==> src/rtl/fir_mac_scheduler.sv <==
// -----------------------------------------------------------------------------
// fir_mac_scheduler
//
// Sequencer for a time-multiplexed FIR equalizer. Each accepted sample is
// written into a circular delay line. A single shared multiplier-accumulator
// then walks all taps, one tap per cycle, and the full-precision result is
// presented on a valid/ready output. The block also owns the writable
// coefficient bank.
//
// Parameters:
//   TAPS  - number of taps (power of two, >= 2)
//   DW    - signed sample width
//   CW    - signed coefficient width
//   ACC_W - signed accumulator / output width (>= DW+CW+log2(TAPS))
//
// Ports:
//   clk, rst_n          - clock (rising edge), asynchronous active-low reset
//   in_valid/in_ready   - sample handshake, in_data = x[n]
//   out_valid/out_ready - result handshake, out_data = y[n]
//   coef_we/addr/data   - coefficient write port (dropped while busy)
//   coef_err            - one-cycle pulse after a dropped coefficient write
//   busy                - high while the MAC pass runs
// -----------------------------------------------------------------------------
module fir_mac_scheduler #(
    parameter int TAPS  = 8,
    parameter int DW    = 16,
    parameter int CW    = 16,
    parameter int ACC_W = 35
) (
    input  logic                     clk,
    input  logic                     rst_n,
    input  logic                     in_valid,
    output logic                     in_ready,
    input  logic signed [DW-1:0]     in_data,
    output logic                     out_valid,
    input  logic                     out_ready,
    output logic signed [ACC_W-1:0]  out_data,
    input  logic                     coef_we,
    input  logic [$clog2(TAPS)-1:0]  coef_addr,
    input  logic signed [CW-1:0]     coef_data,
    output logic                     coef_err,
    output logic                     busy
);

    localparam int AW = $clog2(TAPS);
    localparam int PW = DW + CW;

    typedef enum logic [1:0] {
        ST_IDLE = 2'd0,
        ST_MAC  = 2'd1,
        ST_HOLD = 2'd2
    } state_t;

    state_t                  state_r;
    logic signed [DW-1:0]    sample_mem_r [TAPS];
    logic signed [CW-1:0]    coef_mem_r   [TAPS];
    logic [AW-1:0]           wp_r;
    logic [AW-1:0]           k_r;
    logic signed [ACC_W-1:0] acc_r;
    logic signed [ACC_W-1:0] out_data_r;
    logic                    out_valid_r;
    logic                    busy_r;
    logic                    coef_err_r;

    logic                    in_ready_s;
    logic                    accept_s;
    logic [AW-1:0]           samp_idx_s;
    logic signed [PW-1:0]    prod_s;
    logic signed [ACC_W-1:0] acc_sum_s;

    // Input readiness: IDLE always, HOLD only when the result is being taken
    always_comb begin
        in_ready_s = 1'b0;
        case (state_r)
            ST_IDLE: in_ready_s = 1'b1;
            ST_HOLD: in_ready_s = out_ready;
            ST_MAC:  in_ready_s = 1'b0;
            default: in_ready_s = 1'b0;
        endcase
    end

    // in_ready is forced low while reset is asserted
    assign in_ready = in_ready_s & rst_n;
    assign accept_s = in_valid & in_ready_s;

    // One MAC step: x index wraps naturally because TAPS is a power of two
    always_comb begin
        samp_idx_s = wp_r - k_r;
        prod_s     = PW'(coef_mem_r[k_r]) * PW'(sample_mem_r[samp_idx_s]);
        acc_sum_s  = acc_r + {{(ACC_W-PW){prod_s[PW-1]}}, prod_s};
    end

    // Sequencer FSM: state, tap counter, write pointer, accumulator, result
    always_ff @(posedge clk or negedge rst_n) begin
        if (!rst_n) begin
            state_r     <= ST_IDLE;
            wp_r        <= '0;
            k_r         <= '0;
            acc_r       <= '0;
            out_data_r  <= '0;
            out_valid_r <= 1'b0;
            busy_r      <= 1'b0;
        end else begin
            case (state_r)
                ST_IDLE: begin
                    if (accept_s) begin
                        acc_r   <= '0;
                        k_r     <= '0;
                        busy_r  <= 1'b1;
                        state_r <= ST_MAC;
                    end else begin
                        state_r <= ST_IDLE;
                    end
                end
                ST_MAC: begin
                    if (k_r == AW'(TAPS - 1)) begin
                        // Last tap: publish the sum and move to the next slot
                        out_data_r  <= acc_sum_s;
                        acc_r       <= acc_sum_s;
                        wp_r        <= wp_r + AW'(1);
                        out_valid_r <= 1'b1;
                        busy_r      <= 1'b0;
                        state_r     <= ST_HOLD;
                    end else begin
                        acc_r <= acc_sum_s;
                        k_r   <= k_r + AW'(1);
                    end
                end
                ST_HOLD: begin
                    if (out_ready) begin
                        out_valid_r <= 1'b0;
                        if (in_valid) begin
                            // Result handshake and new sample at the same edge
                            acc_r   <= '0;
                            k_r     <= '0;
                            busy_r  <= 1'b1;
                            state_r <= ST_MAC;
                        end else begin
                            state_r <= ST_IDLE;
                        end
                    end else begin
                        state_r <= ST_HOLD;
                    end
                end
                default: begin
                    state_r     <= ST_IDLE;
                    out_valid_r <= 1'b0;
                    busy_r      <= 1'b0;
                end
            endcase
        end
    end

    // Sample delay line: written at wp on every accepted sample
    always_ff @(posedge clk or negedge rst_n) begin
        if (!rst_n) begin
            for (int i = 0; i < TAPS; i++) begin
                sample_mem_r[i] <= '0;
            end
        end else begin
            if (accept_s) begin
                sample_mem_r[wp_r] <= in_data;
            end else begin
                sample_mem_r[wp_r] <= sample_mem_r[wp_r];
            end
        end
    end

    // Coefficient bank: writes land outside MAC, writes during MAC flag an error
    always_ff @(posedge clk or negedge rst_n) begin
        if (!rst_n) begin
            for (int i = 0; i < TAPS; i++) begin
                coef_mem_r[i] <= '0;
            end
            coef_err_r <= 1'b0;
        end else begin
            coef_err_r <= coef_we & (state_r == ST_MAC);
            if (coef_we && (state_r != ST_MAC)) begin
                coef_mem_r[coef_addr] <= coef_data;
            end else begin
                coef_mem_r[coef_addr] <= coef_mem_r[coef_addr];
            end
        end
    end

    assign out_data  = out_data_r;
    assign out_valid = out_valid_r;
    assign busy      = busy_r;
    assign coef_err  = coef_err_r;

endmodule

==> config.mk <==
export PLATFORM = ihp-sg13g2
export DESIGN_NAME = fir_mac_scheduler
export DESIGN_NICKNAME = d
export VERILOG_FILES = /design/src/rtl/fir_mac_scheduler.sv
export SDC_FILE = /design/constraint.sdc
export NUM_CORES = 2
export LEC_CHECK = 0
export ABC_AREA = 1
export BUFFER_PORTS_ARGS = -buffer_cell sg13g2_buf_2
export CORE_ASPECT_RATIO = 1.1
export CORE_MARGIN = 25
export CORE_UTILIZATION = 50
export CTS_CLUSTER_DIAMETER = 40
export CTS_CLUSTER_SIZE = 8
export DETAILED_ROUTE_END_ITERATION = 8
export PLACE_DENSITY = 0.79
export SETUP_SLACK_MARGIN = 0.15
export SLEW_MARGIN = 20
export SYNTH_ARGS = -nofsm -noshare
export SYNTH_HDL_FRONTEND = slang
export SYNTH_SLANG_ARGS = --single-unit
==> constraint.sdc <==
create_clock -name clk -period 10.5 [get_ports clk]
set_input_delay 0.525 -clock clk [delete_from_list [all_inputs] [get_ports clk]]
set_output_delay 0.525 -clock clk [all_outputs]
set_load 0.02 [all_outputs]
==> metrics.csv <==
metric;value;unit
initial_core_util;50.7;%
routabilityCongestion;0.503;
syn_nets;4375;
netlist_top_cells_count;718 x nand2_1, 447 x nor2_1, 380 x a21oi_1;
ys_ff_latch;337;
timing_worst_setup_path_type;reg2reg;
multiInputGateArea;32400;um^2
drv_fanout;1;
grt_overflow;0;
n_fill_cell;6057;
cpPeakStageDelay;0.32;ns
crit_arrival;6.61;ns
io_pins;79;
status;complete, but fails checks;
die_h;394;um
antenna_found_initial;0;
critPathRequiredTime;10.71;ns
synth_flop_cell;dfrbpq_1;
grt_max_degree;17;
fin_hold_ws;0.283;ns
final.period_utilization;61.0;%
drt_first_iter_violations;1930;
setup_tns;0;ns
cts_sinks;337;
vias_per_cell;6.31;
clock.fmax;156;MHz
port_buffers;78;
first_global_vias;27600;
drv_slew;0;
slowest_stage;a22oi_1;
cts_tree;done;
grtUsageTotal;9.83;%
rsz0062_at_grt;no;
ys_types;36;
dpl.hpwl;87.1;mm
synth.top_cell.area_share;30.6;%
insertion_delay;0.33;ns
die_w;363;um
coreArea;106000;um^2
netlist_area;53900;um^2
tapCellCount;0;
routed_wl;110;mm
drtAntennaViolNets;0;
path_max_fanout;8;
hold_violations;0;
cts_resized;0;
grt_pass1_wl;173;mm
cpMostUsedCell;nand2_1;
yosysTopAreaCell;dfrbpq_1;
synth_cells;4335;
post-cts-setup-buffers;0;
final_net_count;4554;
post_drt_wl_per_cell;24.0;um
maxCapViolCount;0;
post-route-min-period;6.41;ns
synth.area.top_cells;dfrbpq_1 31%, nand2_1 9.7%, xnor2_1 7.6%;
clk_pin_slew_worst_paths;0.02;ns
drt-pass1-iter-count;5;
seq_area_frac_synth;30.6;%
ys_warn_count;1;
antenna_cells;0;
tightest_slew;0.572;ns
placedCellCount;4431;
wl_metal2;54.3;mm
cp-start-kind;flip-flop;
die_area;143000;um^2
slew_headroom;77.2;%
syn_avg_cell_area;12.4;um^2
instances_no_fill;4554;
cts_buffers;81;
wl_metal3;48.2;mm
htreeDepth;4;
wl_metal4;6.86;mm
cts_root_buf;buf_16;
num_rows;90;
violations;fanout limit;
endpoint_kind;flip-flop;
register_area;16500;um^2
clock_path_buffers;3;
skew;0.0171;ns
vias;28700;
finish.utilization;54.6;%
drc;0;
area_growth_syn_to_layout;7.76;%
hold_path.class;reg2reg;
setup_viol;0;
drive_gt1_share;6.85;%
synth_most_common_cell;nand2_1;
cts.hold.buffers_added;0;
per-stage QoR:
| step | cell area, um^2 | setup WS (ns) |
|---|---|---|
| after global placement | 53800 | 4.38 |
| after global routing | 58100 | 3.34 |
| final | 58100 | 4.09 |
| after floorplan | 53900 | 5.27 |
| after CTS | 58100 | 4.19 |
| after detailed placement | 53800 | 4.21 |
critical path: cells and delay by family (launching register included):
kind | cells | cell delay [ns]
AND/OR/NAND/NOR | 48 | 3.82
AO/OA/AOI/OAI | 4 | 0.73
XOR/XNOR | 1 | 0.23
buffers and inverters | 10 | 1.29
flip-flops | 1 | 0.20
layout by cell type, fill, tap and decap left out, types with 129 or more instances in the layout:
cell and count:
buf_1 287, xnor2_1 282, nor2b_1 129, nand2b_1 130, xor2_1 216, nand3_1 269, a21oi_1 380, dfrbpq_1 337
nor2_1 447, o21ai_1 330, nand2_1 718, inv_1 354
layout make-up:
type / count / share of cell area [%]
Multi-Input combinational cell: 3366 / 55.8
Sequential cell: 337 / 28.4
Clock buffer: 95 / 7.08
Timing Repair Buffer: 365 / 4.81
Inverter: 363 / 3.57
Clock inverter: 28 / 0.331
sequential cells by signal, indices dropped and copies added (netlist names):
signal,count
acc_r,35
busy,1
coef_err,1
coef_mem_r,128
k_r,3
out_data,35
out_valid,1
sample_mem_r,128
state_r,2
wp_r,3
path summary, 6_finish.rpt:
path	start	end	slack (ns)	cells past startpoint
min	state_r[0]$_DFFE_PN0P_	state_r[1]$_DFFE_PN0P_	0.28	1
max in group asynchronous	rst_n	acc_r[24]$_DFFE_PN0P_	8.50	7
max	k_r[1]$_DFFE_PN0P_	out_data[34]$_DFFE_PN0P_	4.09	63
min in group asynchronous	rst_n	coef_mem_r[65]$_DFFE_PN0P_	0.42	1
max reg2reg	k_r[1]$_DFFE_PN0P_	out_data[34]$_DFFE_PN0P_	4.09	63
min reg2reg	state_r[0]$_DFFE_PN0P_	state_r[1]$_DFFE_PN0P_	0.28	1
layer usage:
| metal | share of wire, % | global-route usage, % | up-vias |
|---|---|---|---|
| Metal5 | 0.12 | 0 | - |
| Metal4 | 6.3 | 0.580 | 27 |
| Metal3 | 44 | 15.8 | 1014 |
| Metal2 | 50 | 23.8 | 12900 |
| Metal1 | - | - | 14800 |
cell families (layout without fill, tap and decap cells):
logic type,after synthesis,count (layout),share of synthesized area [%]
mux,11,11,0.370
buf+inv,632,851,9.26
flops,337,337,30.6
compound gates,930,930,17.2
xor+xnor,498,498,13.4
simple gates,1927,1927,29.2
Power is not shown: default switching activity piles up to over one toggle a cycle in this logic, so the estimate is an artifact.
